`config.mk`:
```
export PLATFORM = ihp-sg13g2
export DESIGN_NAME = flexicore4_core
export DESIGN_NICKNAME = d
export VERILOG_FILES = /design/src/rtl/flexicore4_pkg.sv /design/src/rtl/flexicore4_alu.sv /design/src/rtl/flexicore4_core.sv
export SDC_FILE = /design/constraint.sdc
export NUM_CORES = 1
export LEC_CHECK = 0
export BUFFER_PORTS_ARGS = -buffer_cell sg13g2_buf_4
export CELL_PAD_IN_SITES_DETAIL_PLACEMENT = 1
export CELL_PAD_IN_SITES_GLOBAL_PLACEMENT = 1
export CORE_AREA = 20 20 115 118
export CTS_BUF_LIST = sg13g2_buf_16
export CTS_CLUSTER_DIAMETER = 80
export DETAILED_ROUTE_END_ITERATION = 10
export DIE_AREA = 0 0 135 138
export HOLD_SLACK_MARGIN = 0.03
export PLACE_DENSITY = 0.79
export SLEW_MARGIN = 20
export SYNTH_ARGS = -nofsm -noshare
export SYNTH_HDL_FRONTEND = slang
export SYNTH_SLANG_ARGS = --single-unit
export TNS_END_PERCENT = 1
```
`constraint.sdc`:
```
create_clock -name CLK -period 1.7 [get_ports CLK]
set_clock_uncertainty 0.1 [all_clocks]
set_input_delay 0.085 -clock CLK [delete_from_list [all_inputs] [get_ports CLK]]
set_output_delay 0.085 -clock CLK [all_outputs]
set_load 0.02 [all_outputs]
```
`src/rtl/flexicore4_pkg.sv`:
```
// Shared types, register map and instruction decode for the flexicore4 accumulator core.
package flexicore4_pkg;

   typedef logic [3:0] data_t;
   typedef logic [6:0] pc_t;
   typedef logic [7:0] instr_t;

   typedef enum logic [1:0] {
      ADD  = 2'b00,
      NAND = 2'b01,
      XOR  = 2'b10,
      LD   = 2'b11
   } alu_op_e;

   localparam logic [2:0] REG_IPORT = 3'd0;
   localparam logic [2:0] REG_OPORT = 3'd1;

   typedef struct packed {
      logic       brn;
      logic       alu;
      logic       imm;
      logic       st;
      alu_op_e    op;
      logic [2:0] r;
   } dec_t;

   // Opcode classes are mutually exclusive; anything with bit3 set in the 00 class
   // but a nonzero op field falls through as a NOP.
   function automatic dec_t decode(input instr_t i);
      dec_t d;
      d     = '0;
      d.op  = alu_op_e'(i[5:4]);
      d.r   = i[2:0];
      if (i[7])
         d.brn = 1'b1;
      else if (i[6]) begin
         d.alu = 1'b1;
         d.imm = 1'b1;
      end
      else if (!i[3])
         d.alu = 1'b1;
      else if (i[5:4] == 2'b00)
         d.st = 1'b1;
      return d;
   endfunction

endpackage

```
`src/rtl/flexicore4_alu.sv`:
```
// Combinational 4-bit ALU: ADD (carry dropped), NAND, XOR and pass-through load.
module flexicore4_alu
   import flexicore4_pkg::*;
(
   input  logic [3:0] acc,
   input  logic [3:0] x,
   input  logic [1:0] op,
   output logic [3:0] result
);

   always_comb begin
      result = x;
      case (alu_op_e'(op))
         ADD:  result = acc + x;
         NAND: result = ~(acc & x);
         XOR:  result = acc ^ x;
         LD:   result = x;
         default: result = x;
      endcase
   end

endmodule

```
`src/rtl/flexicore4_core.sv`:
```
// Single-cycle 4-bit accumulator core: decode, PC sequencing and r1..r7 register file.
module flexicore4_core
   import flexicore4_pkg::*;
(
   input  logic       CLK,
   input  logic       RSTN,
   input  logic [3:0] IPORT,
   output logic [3:0] OPORT,
   output logic [6:0] PC,
   input  logic [7:0] INSTR
);

   dec_t  dec;
   data_t acc;
   data_t rf [2:7];
   data_t rd;
   data_t x;
   data_t alu_res;
   pc_t   pc_nxt;

   assign dec = decode(INSTR);

   // r0 is the live input port, r1 is the output latch itself
   always_comb begin
      rd = '0;
      case (dec.r)
         REG_IPORT: rd = IPORT;
         REG_OPORT: rd = OPORT;
         default:   rd = rf[dec.r];
      endcase
   end

   assign x = dec.imm ? INSTR[3:0] : rd;

   flexicore4_alu u_alu (
      .acc    (acc),
      .x      (x),
      .op     (dec.op),
      .result (alu_res)
   );

   assign pc_nxt = (dec.brn && acc[3]) ? INSTR[6:0] : pc_t'(PC + 7'd1);

   always_ff @(posedge CLK or negedge RSTN) begin
      if (!RSTN) begin
         PC  <= '0;
         acc <= '0;
      end
      else begin
         PC <= pc_nxt;
         if (dec.alu)
            acc <= alu_res;
      end
   end

   always_ff @(posedge CLK or negedge RSTN) begin
      if (!RSTN)
         OPORT <= '0;
      else if (dec.st && dec.r == REG_OPORT)
         OPORT <= acc;
   end

   // ST r0 has no target, so writes to it simply fall away
   always_ff @(posedge CLK or negedge RSTN) begin
      if (!RSTN) begin
         for (int i = 2; i <= 7; i++)
            rf[i] <= '0;
      end
      else if (dec.st) begin
         for (int i = 2; i <= 7; i++)
            if (dec.r == i[2:0])
               rf[i] <= acc;
      end
   end

endmodule

```
`ihp-sg13g2_excerpts/config.mk`:
```
# Excerpt of ihp-sg13g2/config.mk
# A value set with ?= is a default, which the design's own settings replace.
export DONT_USE_CELLS += \
sg13g2_lgcp_1 \
sg13g2_sighold \
sg13g2_slgcp_1 \
sg13g2_dfrbp_2
export MIN_ROUTING_LAYER    ?= Metal2
export MAX_ROUTING_LAYER    ?= Metal5
```
`ihp-sg13g2_excerpts/tech.lef`:
```
# Excerpt of ihp-sg13g2/lef/sg13g2_tech.lef
LAYER Metal2
  TYPE ROUTING ;
  DIRECTION VERTICAL ;
  PITCH 0.48 ;
  WIDTH 0.20 ;
END Metal2
LAYER Metal3
  TYPE ROUTING ;
  DIRECTION HORIZONTAL ;
  PITCH 0.42 ;
  WIDTH 0.20 ;
END Metal3
LAYER Metal4
  TYPE ROUTING ;
  DIRECTION VERTICAL ;
  PITCH 0.48 ;
  WIDTH 0.20 ;
END Metal4
LAYER Metal5
  TYPE ROUTING ;
  DIRECTION HORIZONTAL ;
  PITCH 0.42 ;
  WIDTH 0.20 ;
END Metal5
# Excerpt of ihp-sg13g2/lef/sg13g2_stdcell.lef
SITE CoreSite
  CLASS CORE ;
  SIZE 0.48 BY 3.78 ;
END CoreSite
```
`ihp-sg13g2_excerpts/setRC.tcl`:
```
# Excerpt of ihp-sg13g2/setRC.tcl
# Resistance in kohm and capacitance in pF, per um of wire. Final timing uses extracted values instead.
set_layer_rc -layer Metal2 -resistance 2.53519E-03 -capacitance 1.69121E-04
set_layer_rc -layer Metal3 -resistance 1.54329E-03 -capacitance 1.82832E-04
set_layer_rc -layer Metal4 -resistance 6.31424E-04 -capacitance 1.66454E-04
set_layer_rc -layer Metal5 -resistance 6.84051E-04 -capacitance 8.57431E-05
set_wire_rc -signal -resistance 2.07259E-03 -capacitance 1.73072E-04
set_wire_rc -clock -resistance 2.48603E-03 -capacitance 1.44812E-04
```
`ihp-sg13g2_excerpts/cells.lib`:
```
/* Excerpt of the cell library that the flow read, with its values unchanged. It holds, for a
   selection of cell families, the type with the most instances after synthesis of run 1. It also
   covers part of the worst setup path after synthesis of run 1. Delay tables are given for some
   arcs of that path, cut to the rows and columns near its slews and loads. Of an arc's conditions,
   only those that set its delay on the path are kept. Other cells, attributes and tables are
   omitted. */
/* ihp-sg13g2/lib/sg13g2_stdcell_typ_1p20V_25C.lib */
library (sg13g2_stdcell_typ_1p20V_25C) {
  delay_model : table_lookup;
  capacitive_load_unit (1,pf);
  leakage_power_unit : "1pW";
  time_unit : "1ns";
  voltage_unit : "1V";
  input_threshold_pct_fall : 50;
  input_threshold_pct_rise : 50;
  nom_temperature : 25;
  nom_voltage : 1.2;
  output_threshold_pct_fall : 50;
  output_threshold_pct_rise : 50;
  slew_lower_threshold_pct_fall : 20;
  slew_lower_threshold_pct_rise : 20;
  slew_upper_threshold_pct_fall : 80;
  slew_upper_threshold_pct_rise : 80;
  operating_conditions (sg13g2_stdcell_typ_1p20V_25C) {
    process : 1;
    temperature : 25;
    voltage : 1.2;
  }
  lu_table_template (TIMING_DELAY_7x7ds1) {
    variable_1 : input_net_transition;
    variable_2 : total_output_net_capacitance;
  }
  cell (sg13g2_a21o_1) {
    area : 12.7008;
    pin (X) {
      direction : "output";
      function : "((A1*A2)+B1)";
      timing () {
        related_pin : "A1";
        timing_sense : positive_unate;
        timing_type : combinational;
        when : "!B1";
        cell_fall (TIMING_DELAY_7x7ds1) {
          index_1 ("0.0966, 0.174, 0.3294");
          index_2 ("0.001, 0.0234");
          values ( \
            "0.121914, 0.18623", \
            "0.142003, 0.208081", \
            "0.171254, 0.24099" \
          );
        }
      }
    }
    pin (A1) {
      direction : "input";
      capacitance : 0.00271758;
    }
    pin (A2) {
      direction : "input";
      capacitance : 0.00280734;
    }
    pin (B1) {
      direction : "input";
      capacitance : 0.00263163;
    }
  }
  cell (sg13g2_dfrbpq_1) {
    area : 48.9888;
    cell_leakage_power : 510.516;
    pin (Q) {
      direction : "output";
      function : "IQ";
      timing () {
        related_pin : "CLK";
        timing_sense : non_unate;
        timing_type : rising_edge;
        cell_rise (TIMING_DELAY_7x7ds1) {
          index_1 ("0.0186, 0.0966");
          index_2 ("0.0234, 0.039, 0.0648");
          values ( \
            "0.221556, 0.264872, 0.336742", \
            "0.259702, 0.303134, 0.374646" \
          );
        }
      }
    }
    pin (CLK) {
      direction : "input";
      capacitance : 0.00276968;
    }
    pin (D) {
      direction : "input";
      capacitance : 0.00141962;
    }
    pin (RESET_B) {
      direction : "input";
      capacitance : 0.00508666;
    }
    ff (IQ,IQN) {
      clear : "RESET_B'";
      clocked_on : "CLK";
      next_state : "D";
    }
  }
  cell (sg13g2_mux2_1) {
    area : 18.144;
    cell_leakage_power : 246.339;
    pin (X) {
      direction : "output";
      function : "(!S*A0)+(S*A1)";
    }
    pin (A0) {
      direction : "input";
      capacitance : 0.00278055;
    }
    pin (A1) {
      direction : "input";
      capacitance : 0.00288461;
    }
    pin (S) {
      direction : "input";
      capacitance : 0.00505031;
    }
  }
  cell (sg13g2_nand2_1) {
    area : 7.2576;
    cell_leakage_power : 81.2456;
    pin (Y) {
      direction : "output";
      function : "!(A*B)";
    }
    pin (A) {
      direction : "input";
      capacitance : 0.00288593;
    }
    pin (B) {
      direction : "input";
      capacitance : 0.00297812;
    }
  }
  cell (sg13g2_nand4_1) {
    area : 10.8864;
    pin (Y) {
      direction : "output";
      function : "!(A*B*C*D)";
      timing () {
        related_pin : "B";
        timing_sense : negative_unate;
        timing_type : combinational;
        cell_fall (TIMING_DELAY_7x7ds1) {
          index_1 ("0.0186, 0.0966, 0.174");
          index_2 ("0.001, 0.0234");
          values ( \
            "0.0712232, 0.249198", \
            "0.0971045, 0.281225", \
            "0.115536, 0.311595" \
          );
        }
      }
    }
    pin (A) {
      direction : "input";
      capacitance : 0.00287103;
    }
    pin (B) {
      direction : "input";
      capacitance : 0.00301034;
    }
    pin (C) {
      direction : "input";
      capacitance : 0.00302907;
    }
    pin (D) {
      direction : "input";
      capacitance : 0.00299934;
    }
  }
  cell (sg13g2_nor2_1) {
    area : 7.2576;
    cell_leakage_power : 82.9235;
    pin (Y) {
      direction : "output";
      function : "!(A+B)";
    }
    pin (A) {
      direction : "input";
      capacitance : 0.00304068;
    }
    pin (B) {
      direction : "input";
      capacitance : 0.00291906;
    }
  }
  cell (sg13g2_nor4_1) {
    area : 10.8864;
    pin (Y) {
      direction : "output";
      function : "!(A+B+C+D)";
      timing () {
        related_pin : "A";
        timing_sense : negative_unate;
        timing_type : combinational;
        cell_rise (TIMING_DELAY_7x7ds1) {
          index_1 ("0.0186, 0.0966, 0.174");
          index_2 ("0.001, 0.0234");
          values ( \
            "0.11587, 0.382602", \
            "0.141161, 0.408673", \
            "0.158012, 0.427982" \
          );
        }
      }
    }
    pin (A) {
      direction : "input";
      capacitance : 0.00298675;
    }
    pin (B) {
      direction : "input";
      capacitance : 0.003003;
    }
    pin (C) {
      direction : "input";
      capacitance : 0.00297233;
    }
    pin (D) {
      direction : "input";
      capacitance : 0.00283259;
    }
  }
}
```
## Cells and area after synthesis of run 1, for the excerpt's cell types

Cells by type:

| library cell | count | area (µm²) |
|---|---|---|
| dfrbpq_1 | 39 | 1910.6 |
| mux2_1 | 31 | 562.5 |
| nand2_1 | 26 | 188.7 |
| nor2_1 | 22 | 159.7 |
| a21o_1 | 5 | 63.5 |
| nand4_1 | 5 | 54.4 |
| nor4_1 | 2 | 21.8 |
| other types (22) | 112 | 1250.0 |
| all cells | 242 | 4211.1 |

## Worst setup path after synthesis of run 1, arc by arc

OpenSTA, ideal clock, no wires.

- Path type: reg2reg
- Clock arrival at the launching flip-flop: 0.0000 ns

Arc by arc:

| library cell | timing arc | edges | input slew (ns) | fanout | output load (pF) | arc delay (ns) | arrival at the output (ns) |
|---|---|---|---|---|---|---|---|
| dfrbpq_1 | CLK to Q | rise to rise | 0.0000 | 3 | 0.0257 | 0.2189 | 0.2189 |
| mux4_1 | A1 to X | rise to rise | 0.1124 | 1 | 0.0024 | 0.1791 | 0.3980 |
| or2_1 | B to X | rise to rise | 0.0329 | 1 | 0.0031 | 0.0646 | 0.4626 |
| nand4_1 | B to Y | rise to fall | 0.0258 | 3 | 0.0083 | 0.1314 | 0.5941 |
| a21o_1 | A1 to X | fall to fall | 0.1313 | 3 | 0.0085 | 0.1528 | 0.7469 |
| a221oi_1 | B2 to Y | fall to rise | 0.0441 | 1 | 0.0027 | 0.1316 | 0.8786 |
| buf_2 | A to X | rise to rise | 0.1042 | 5 | 0.0244 | 0.1324 | 1.0110 |
| mux4_1 | S0 to X | rise to fall | 0.0628 | 1 | 0.0030 | 0.2246 | 1.2356 |
| nor4_1 | A to Y | fall to rise | 0.0386 | 1 | 0.0014 | 0.1272 | 1.3628 |

- Arrival time: 1.3628 ns
- Data required time: 1.4614 ns
- Path slack: 0.0985 ns

==> results.py, run 1 <==
metrics = {
    "global_routing": {
        "antenna_found_initial": 0,
        "grt_max_degree": 9,
        "grt_usage_pct": 6.85,
        "globalRouteOverflowTotal": 0,
        "grt_pass1_vias": 2146,
        "grt_pass1_wl_um": 14100,
    },
    "placed_design": {
        "gp_congestion": 0.478,
        "dp_cells": 287,
        "dpl-instance-area_um2": 4700,
        "hpwl_um": 6630,
        "port_buffers": 24,
        "dp_slack_ns": 0.0374,
    },
    "floorplanning": {
        "coreArea_um2": 8940,
        "die_w_um": 135,
        "die_y_um": 138,
        "tapCellCount": 0,
        "boundaryPins": 25,
        "start_util_pct": 47.1,
        "die_area_um2": 18600,
        "rows": 25,
    },
    "sta": {
        "finalCritPeriodShare_pct": 97.2,
        "final-max-slew-violation-count": 0,
        "setup_slack_ns": 0.0482,
        "drv_fanout": 0,
        "rsz0062_at_grt": "false",
        "setup_viol": 0,
        "worstMarginPinSlew_ns": 0.277,
        "max-slew-margin-rel_pct": 89.0,
        "setup_tns_ns": 0,
        "hold_viol": 0,
        "max_clock_freq_ghz": 0.605,
        "fin_hold_ws_ns": 0.118,
        "finalCriticalPeriod_ns": 1.65,
    },
    "outcome": {
        "status": "completed",
    },
    "synth": {
        "syn-num-nets": 256,
        "yosysSeqAreaShare_pct": 45.4,
        "synth_mux_area_share_pct": 17.9,
        "yosysUniqueCellTypes": 29,
        "synth_ff_type": "dfrbpq_1",
        "synth-xor-area-share_pct": 2.76,
        "syn_inst": 242,
        "syn_area_per_cell_um2": 17.4,
        "yosys.area_share.simple_pct": 19.5,
        "synth-warning-count": 1,
        "synth_comb_area_leader": "simple AND/OR/NAND/NOR gates",
        "netlist_area_um2": 4210,
        "ys_seq_elements": 39,
        "synth_compound_area_share_pct": 9.91,
    },
    "detailed_routing": {
        "wirelength_um": 8830,
        "drt_iter0_drc": 119,
        "drt_pre_antenna_iters": 4,
        "via_count": 2002,
        "wl_per_cell_um": 29.2,
        "drc": 0,
        "postRouteAntennaNets": 0,
        "viasPerCell": 6.63,
    },
    "setup_path": {
        "critical_path_class": "primary input to register",
        "crit_path_top_delay_cell": "dlygate4sd3_1",
        "cp-start-kind": "primary input",
        "cp-end-kind": "register",
        "worstPathMaxFanout": 5,
        "crit_start": "INSTR[6]",
        "crit-reg2reg-launch": "rf[12]$_DFFE_PN0P_",
        "crit_arrival_ns": 1.58,
        "crit_chain": "dlygate4sd3_1 -> buf_4 -> nand2b_2 -> nand4_1 -> a21o_1 -> a221oi_1 -> buf_2 -> mux4_1 -> nor4_2",
        "slowest_delay_ns": 0.36,
        "critPathRequiredTime_ns": 1.63,
    },
    "clock_tree": {
        "htree_levels": 3,
        "cts-root-buf": "buf_16",
        "worstSkewPairLatency_ns": 0.16,
        "clkSlewWorstSetupHoldPaths_ns": 0.02,
        "cts_made_buffers": 9,
        "clock_path_buffers": 2,
        "cts_tree": "done",
        "clkSinkCount": 39,
    },
    "finish": {
        "drive_gt1_share_pct": 13.6,
        "syn_to_final_growth_pct": 23.7,
        "design_area_um2": 5210,
        "nets": 317,
        "fillers": 574,
        "stdcell_count": 302,
        "antenna_cells": 0,
    },
    "power": {
        "ir_drop_mv": 3.60,
        "p_leak_uw": 0.239,
        "power_density_nw_per_um2": 633,
    },
    "run": {
        "max-cap-violations": 0,
    },
    "hold_path": {
        "hp-start": "INSTR[4]",
        "min_path_type": "primary input to register",
    },
}
==> cell type report <==
cell class | instances | area (um^2) | area share, %
Clock inverter | 1 | 5.44 | 0.104
Sequential cell | 39 | 1910 | 36.7
Multi-Input combinational cell | 179 | 2120 | 40.8
Clock buffer | 9 | 408 | 7.84
Timing Repair Buffer | 67 | 720 | 13.8
Inverter | 7 | 38.1 | 0.731
==> flip-flops by register name, indices dropped and copies added (netlist names) <==
signal / flops
OPORT: 4
rf: 24
acc: 4
PC: 7
==> kinds of logic (layout without fill, tap and decap cells) <==
| family | after synthesis | in the layout |
|---|---|---|
| DFF | 39 | 39 |
| muxes | 36 | 36 |
| buffers and inverters | 24 | 84 |
| AOI/OAI and AO/OA | 41 | 41 |
| and+or+nand+nor | 94 | 94 |
| xor gates and xnor gates | 8 | 8 |
==> routing by layer <==
| metal | global-route usage [%] | vias up | routed length [um] |
|---|---|---|---|
| Metal3 | 9.78 | 37 | 3600 |
| Metal4 | 0 | 0 | 223 |
| Metal5 | 0 | - | 0 |
| Metal1 | - | 1012 | - |
| Metal2 | 18.6 | 953 | 5010 |
==> cell usage in the layout, fill, tap and decap left out, types with 7 or more instances in the layout <==
master	count
dfrbpq_1	38
buf_1	34
mux2_1	31
nand2_1	26
buf_4	24
nor2_1	22
o21ai_1	16
a21oi_1	13
nand3_1	9
buf_16	9
inv_1	8
nor2b_1	7
==> synth_stat cells (4+ instances only) <==
| cell type | number | area, um^2 |
|---|---|---|
| a21o_1 | 5 | 63.5 |
| a221oi_1 | 4 | 58.1 |
| nor2b_1 | 7 | 63.5 |
| o21ai_1 | 16 | 145 |
| dfrbpq_1 | 39 | 1910 |
| xor2_1 | 5 | 72.6 |
| nand2b_1 | 5 | 45.4 |
| buf_2 | 4 | 36.3 |
| nor3_1 | 4 | 36.3 |
| nor2_1 | 22 | 160 |
| and4_1 | 4 | 58.1 |
| mux4_1 | 5 | 191 |
| nand3_1 | 9 | 81.6 |
| inv_1 | 7 | 38.1 |
| nand4_1 | 5 | 54.4 |
| mux2_1 | 31 | 562 |
| buf_1 | 11 | 79.8 |
| nand2_1 | 26 | 189 |
| a21oi_1 | 13 | 118 |
==> per-stage QoR <==
step	total power, uW	util (%)
floorplan	1950	-
detailed placement	2200	52.6
CTS	3310	58.0
global route	3420	58.3
finish	3300	58.3
global placement	2190	52.6
==> what timing repair did <==
action	4_1_cts	5_1_grt
hold endpoints to repair	4	0
hold buffers	4	0
gates resized for setup	0	4
setup endpoints to repair	0	2
setup buffers	0	1
==> power by group <==
group	internal, uW	switching (uW)
registers	1480	102
logic	320	313
clock network	769	313
total	2570	728
==> worst max-delay path, delay by kind of cell <==
kind,cells,cell delay (ns)
muxes,1,0.24
and+or+nand+nor,3,0.35
buffers and inverters,3,0.60
AOI/OAI and AO/OA,2,0.30
==> worst paths after layout <==
check | to | slack (ns) | cells past startpoint
max in group asynchronous | OPORT[0]$_DFFE_PN0P_ | 0.62 | 4
min reg2reg | rf[13]$_DFFE_PN0P_ | 0.18 | 2
max | acc[2]$_DFFE_PN0P_ | 0.05 | 9
max reg2reg | acc[2]$_DFFE_PN0P_ | 0.07 | 8
min in group asynchronous | acc[2]$_DFFE_PN0P_ | 0.39 | 2
min | acc[3]$_DFFE_PN0P_ | 0.12 | 4
No activity file was read; power rests on OpenSTA's default activity.
==> run 2, diff against run 1 <==
GPL_TIMING_DRIVEN = 0   (was not set)
==> results.py, run 2 (synthesis results as in run 1) <==
metrics = {
    "outcome": {
        "status": "completed",
    },
    "finish": {
        "largest_reg_flops": 24,
        "multiInputGateArea_um2": 2120,
        "nets": 310,
        "largest-register": "rf",
        "reg.largest.list": "rf (24), PC (7)",
        "design_area_um2": 5120,
        "antenna_cells": 0,
        "drive_gt1_share_pct": 13.9,
        "seq_area_um2": 1910,
        "syn_to_final_growth_pct": 21.5,
        "mostFrequentLayoutCells": "dfrbpq_1 (38), mux2_1 (31), buf_1 (30), nand2_1 (26)",
        "final_common_cell": "dfrbpq_1",
        "fillers": 576,
    },
    "global_routing": {
        "globalRouteOverflowTotal": 0,
        "antenna_found_initial": 0,
        "grt_pass1_vias": 2070,
        "grt_usage_pct": 6.75,
        "grt_pass1_wl_um": 13900,
        "grt_max_degree": 9,
    },
    "sta": {
        "setup_viol": 0,
        "fin_hold_ws_ns": 0.0492,
        "hold_viol": 0,
        "final-max-slew-violation-count": 0,
        "max-slew-margin-rel_pct": 81.9,
        "rsz0062_at_grt": "true",
        "finalCriticalPeriod_ns": 1.68,
        "finalCritPeriodShare_pct": 99.0,
        "worstMarginPinSlew_ns": 0.455,
        "drv_fanout": 0,
        "max_clock_freq_ghz": 0.594,
    },
    "floorplanning": {
        "boundaryPins": 25,
        "rows": 25,
        "coreArea_um2": 8940,
        "die_area_um2": 18600,
        "tapCellCount": 0,
        "die_w_um": 135,
        "start_util_pct": 47.1,
        "die_y_um": 138,
    },
    "setup_path": {
        "critPathTopFamily": "compound AO/OA/AOI/OAI gates",
        "crit-reg2reg-launch": "OPORT[0]$_DFFE_PN0P_",
        "cp-end-kind": "register",
        "slowest_delay_ns": 0.19,
        "crit_path_top_delay_cell": "dfrbpq_2",
        "worstPathMaxFanout": 5,
        "critical_path_class": "register to register",
        "r2r_cells": 9,
        "r2r_end": "acc[3]$_DFFE_PN0P_",
        "cp-start-kind": "register",
        "critPathRequiredTime_ns": 1.64,
        "crit_arrival_ns": 1.62,
        "critPathBufInv": 1,
        "r2r_slack_ns": 0.02,
        "crit_chain": "mux4_1 -> or2_1 -> nand4_1 -> a21o_1 -> a221oi_1 -> buf_2 -> o21ai_1 -> a221oi_1 -> and4_1",
        "worst_path_most_repeated_cell": "a221oi_1",
        "cp.depth": 9,
    },
    "detailed_routing": {
        "postRouteAntennaNets": 0,
        "via_count": 1940,
        "wl_per_cell_um": 29.5,
        "viasPerCell": 6.58,
        "drt_iter0_drc": 92,
        "wirelength_um": 8710,
        "drt_pre_antenna_iters": 4,
        "drc": 0,
    },
    "power": {
        "power_density_nw_per_um2": 641,
        "p_leak_uw": 0.246,
        "ir_drop_mv": 3.19,
    },
    "placed_design": {
        "dpl-instance-area_um2": 4650,
        "gp_congestion": 0.477,
        "port_buffers": 21,
        "hpwl_um": 6650,
    },
    "clock_tree": {
        "cts-root-buf": "buf_16",
        "clkSinkCount": 39,
        "cts_made_buffers": 9,
        "clkSlewWorstSetupHoldPaths_ns": 0.02,
        "htree_levels": 3,
        "clock_path_buffers": 2,
        "cts_tree": "done",
        "worstSkewPairLatency_ns": 0.16,
    },
    "hold_path": {
        "min_to": "PC[3]$_DFF_PN0_",
        "min_path_type": "primary input to register",
        "hold-path-cell-count": 3,
        "hp-start": "INSTR[3]",
    },
    "run": {
        "max-cap-violations": 0,
    },
}
## run 2: cell types whose count changed in the layout (fill, tap and decap cells not counted), sizes merged
cell / delta
buf: -4
dlygate4sd3: -3
## run 2: stage by stage
step	setup slack [ns]	total power [uW]	utilization [%]	TNS (ns)	instances
finish	0.0170	3280	57.3	0	295
global route	-0.0522	3410	57.3	-0.0777	295
CTS	0.00621	3300	57.1	0	295
detailed placement	-0.270	2210	52.0	-0.552	281
global placement	-0.0668	2170	50.5	-0.109	263
floorplan	0.0985	1950	-	0	242
## run 2: final cells by class
type / count / share of cell area, %
multi-input cells: 179 / 41.5
flip-flops and latches: 39 / 37.4
repair buffers: 43 / 9.32
clock buffers: 9 / 7.98
plain buffers: 17 / 3.01
inverters: 7 / 0.744
clock inverters: 1 / 0.106
## run 2: timing repair
action,4_1_cts,5_1_grt
gates resized for setup,3,2
setup buffers,3,0
hold buffers,1,0
pin swaps,2,5
endpoints found under the setup margin,2,2
endpoints found under the hold margin,1,0
## run 2: worst register-to-register path: stages, from the launching register on
cell and delay [ns]:
dfrbpq_2 0.19, mux4_1 0.16, or2_1 0.07, nand4_1 0.19, a21o_1 0.16, a221oi_1 0.16
buf_2 0.15, o21ai_1 0.08, a221oi_1 0.15, and4_1 0.16
## run 2: routing by layer
layer | wire length, um | vias up | GRT usage [%]
Metal1 | - | 1004 | -
Metal2 | 4750 | 913 | 17.6
Metal3 | 3810 | 23 | 10.2
Metal4 | 152 | 0 | 0
Metal5 | 0 | - | 0
## run 2: worst max-delay path by stage
stage | start | slack, ns | to
after floorplan | OPORT[0]$_DFFE_PN0P_ | 0.1 | acc[2]$_DFFE_PN0P_
after global placement | INSTR[2] | -0.07 | acc[2]$_DFFE_PN0P_
after detailed placement | INSTR[0] | -0.27 | acc[2]$_DFFE_PN0P_
after CTS | OPORT[0]$_DFFE_PN0P_ | 0.006 | acc[2]$_DFFE_PN0P_
after global routing | rf[8]$_DFFE_PN0P_ | -0.05 | acc[3]$_DFFE_PN0P_
final | OPORT[0]$_DFFE_PN0P_ | 0.02 | acc[3]$_DFFE_PN0P_
## run 2: where the power goes
| part | switching (uW) | internal, uW | total, uW |
|---|---|---|---|
| sequential | 95.7 | 1480 | 1580 |
| clock | 300 | 769 | 1070 |
| combinational | 317 | 317 | 634 |
| total | 713 | 2570 | 3280 |
==> run 3, diff against run 2 <==
clock period = 1.6 ns   (was 1.7 ns; I/O delays follow)
==> results.py, run 3 (synthesis results as in run 1) <==
metrics = {
    "hold_path": {
        "min_to": "PC[6]$_DFF_PN0_",
        "min_path_type": "primary input to register",
        "hold-path-cell-count": 4,
        "hp-start": "INSTR[7]",
    },
    "setup_path": {
        "crit_arrival_ns": 1.55,
        "critPathBufInv": 1,
        "r2r_end": "acc[3]$_DFFE_PN0P_",
        "crit_chain": "mux4_1 -> or2_1 -> nand4_1 -> a21o_1 -> a221oi_1 -> buf_2 -> o21ai_1 -> a221oi_1 -> and4_1",
        "r2r_cells": 9,
        "worstPathMaxFanout": 4,
        "crit_path_top_delay_cell": "dfrbpq_1",
        "critPathRequiredTime_ns": 1.54,
        "r2r_slack_ns": -0.01,
        "critical_path_class": "register to register",
        "critPathTopFamily": "compound AO/OA/AOI/OAI gates",
        "slowest_delay_ns": 0.18,
        "worst_path_most_repeated_cell": "a221oi_1",
        "cp-start-kind": "register",
        "crit-reg2reg-launch": "rf[8]$_DFFE_PN0P_",
        "cp-end-kind": "register",
    },
    "sta": {
        "final-max-slew-violation-count": 0,
        "finalCritPeriodShare_pct": 101,
        "rsz0062_at_grt": "true",
        "finalCriticalPeriod_ns": 1.61,
        "drv_fanout": 0,
        "max-slew-margin-rel_pct": 80.3,
        "setup_slack_ns": -0.0109,
        "max_clock_freq_ghz": 0.621,
        "setup_viol": 1,
        "worstMarginPinSlew_ns": 0.493,
        "hold_viol": 0,
        "fin_hold_ws_ns": 0.112,
        "setup_tns_ns": -0.0109,
    },
    "finish": {
        "utilization_pct": 58.0,
        "reg.largest.list": "rf (24), PC (7)",
        "fillers": 570,
        "multiInputGateArea_um2": 2130,
        "nets": 312,
        "largest_reg_flops": 24,
        "syn_to_final_growth_pct": 23.1,
        "mostFrequentLayoutCells": "dfrbpq_1 (38), mux2_1 (31), buf_1 (28), nand2_1 (26), buf_4 (22)",
        "final_common_cell": "dfrbpq_1",
        "largest-register": "rf",
        "drive_gt1_share_pct": 14.9,
        "seq_area_um2": 1910,
        "antenna_cells": 0,
    },
    "global_routing": {
        "globalRouteOverflowTotal": 0,
        "grt_usage_pct": 6.85,
        "grt_pass1_vias": 2105,
        "grt_max_degree": 9,
        "grt_pass1_wl_um": 14000,
        "antenna_found_initial": 0,
    },
    "clock_tree": {
        "worstSkewPairLatency_ns": 0.16,
        "clkSlewWorstSetupHoldPaths_ns": 0.02,
        "cts-root-buf": "buf_16",
        "cts_made_buffers": 9,
        "clkSinkCount": 39,
        "cts_tree": "done",
        "clock_path_buffers": 2,
        "htree_levels": 3,
    },
    "power": {
        "p_comb_share_pct": 19.4,
        "p_int_uw": 2740,
        "ir_drop_mv": 6.28,
        "switching_share_pct": 22.1,
        "p_leak_uw": 0.242,
        "p_clk_share_pct": 33.2,
        "p_seq_share_pct": 47.5,
        "power_density_nw_per_um2": 679,
        "net-switching-power_uw": 777,
    },
    "detailed_routing": {
        "via_count": 1955,
        "wirelength_um": 8830,
        "drt_iter0_drc": 120,
        "postRouteAntennaNets": 0,
        "drt_pre_antenna_iters": 4,
        "wl_per_cell_um": 29.1,
        "viasPerCell": 6.45,
        "drc": 0,
    },
    "floorplanning": {
        "start_util_pct": 47.1,
        "tapCellCount": 0,
        "die_area_um2": 18600,
        "boundaryPins": 25,
        "die_y_um": 138,
        "coreArea_um2": 8940,
        "rows": 25,
        "die_w_um": 135,
    },
    "placed_design": {
        "dp_slack_ns": -0.372,
        "port_buffers": 21,
        "gp_congestion": 0.477,
        "hpwl_um": 6620,
    },
    "outcome": {
        "failed_checks": "setup timing",
        "status": "complete, but fails checks",
    },
    "run": {
        "max-cap-violations": 0,
    },
}
run 3: cell types whose count changed in the layout (fill, tap and decap cells not counted):
cell           before  now
buf_2               6    9
nor2_1             22   21
nor2_2              0    1
inv_1               8   14
dlygate4sd3_1       1    2
buf_1              30   28
run 3: worst max-delay path by stage:
stage	startpoint	to	slack [ns]	cells past startpoint
after floorplan	OPORT[0]$_DFFE_PN0P_	acc[2]$_DFFE_PN0P_	0.04	8
after global placement	INSTR[2]	acc[2]$_DFFE_PN0P_	-0.16	9
after detailed placement	INSTR[0]	acc[2]$_DFFE_PN0P_	-0.37	11
after CTS	rf[8]$_DFFE_PN0P_	acc[3]$_DFFE_PN0P_	-0.04	9
after global routing	rf[12]$_DFFE_PN0P_	acc[3]$_DFFE_PN0P_	-0.14	9
final	rf[8]$_DFFE_PN0P_	acc[3]$_DFFE_PN0P_	-0.01	9
run 3: tightest hold or removal path: cells and delay by family:
kind            cells  cell delay [ns]
compound gates      1             0.03
buf+inv             1             0.07
simple gates        2             0.13
run 3: power groups by stage:
| stage | Combinational [uW] | Sequential, uW | Clock [uW] |
|---|---|---|---|
| floorplan | 364 | 1710 | 0 |
| global placement | 632 | 1680 | 0 |
| detailed placement | 670 | 1680 | 0 |
| CTS | 689 | 1670 | 1190 |
| global route | 752 | 1690 | 1230 |
| finish | 681 | 1670 | 1170 |
run 3: area by class of cell:
type | count | share of cell area [%]
clock buffer | 9 | 7.88
inverter | 7 | 0.735
timing repair buffer | 45 | 9.77
sequential | 39 | 36.9
multi-input combinational | 179 | 41.0
clock inverter | 7 | 0.735
buffer | 17 | 2.98
run 3: what timing repair did:
| action | 4_1_cts | 5_1_grt |
|---|---|---|
| hold endpoints to repair | 2 | 0 |
| gates resized for setup | 5 | 3 |
| pin swaps | 4 | 2 |
| setup buffers | 3 | 1 |
| setup endpoints to repair | 2 | 7 |
| hold buffers | 2 | 0 |
run 3: layer usage:
| metal | GRT usage [%] | vias to the layer above | routed length (um) |
|---|---|---|---|
| Metal5 | 0 | - | 8 |
| Metal4 | 0.148 | 2 | 201 |
| Metal3 | 10.4 | 36 | 3810 |
| Metal2 | 17.7 | 908 | 4810 |
| Metal1 | - | 1009 | - |
run 3: per-stage QoR:
step	std cells	total power, uW	instance area (um^2)
2_1_floorplan	242	2070	4210
3_3_place_gp	263	2310	4520
3_5_place_dp	281	2350	4650
4_1_cts	302	3550	5170
5_1_grt	303	3670	5180
6_report	303	3520	5180
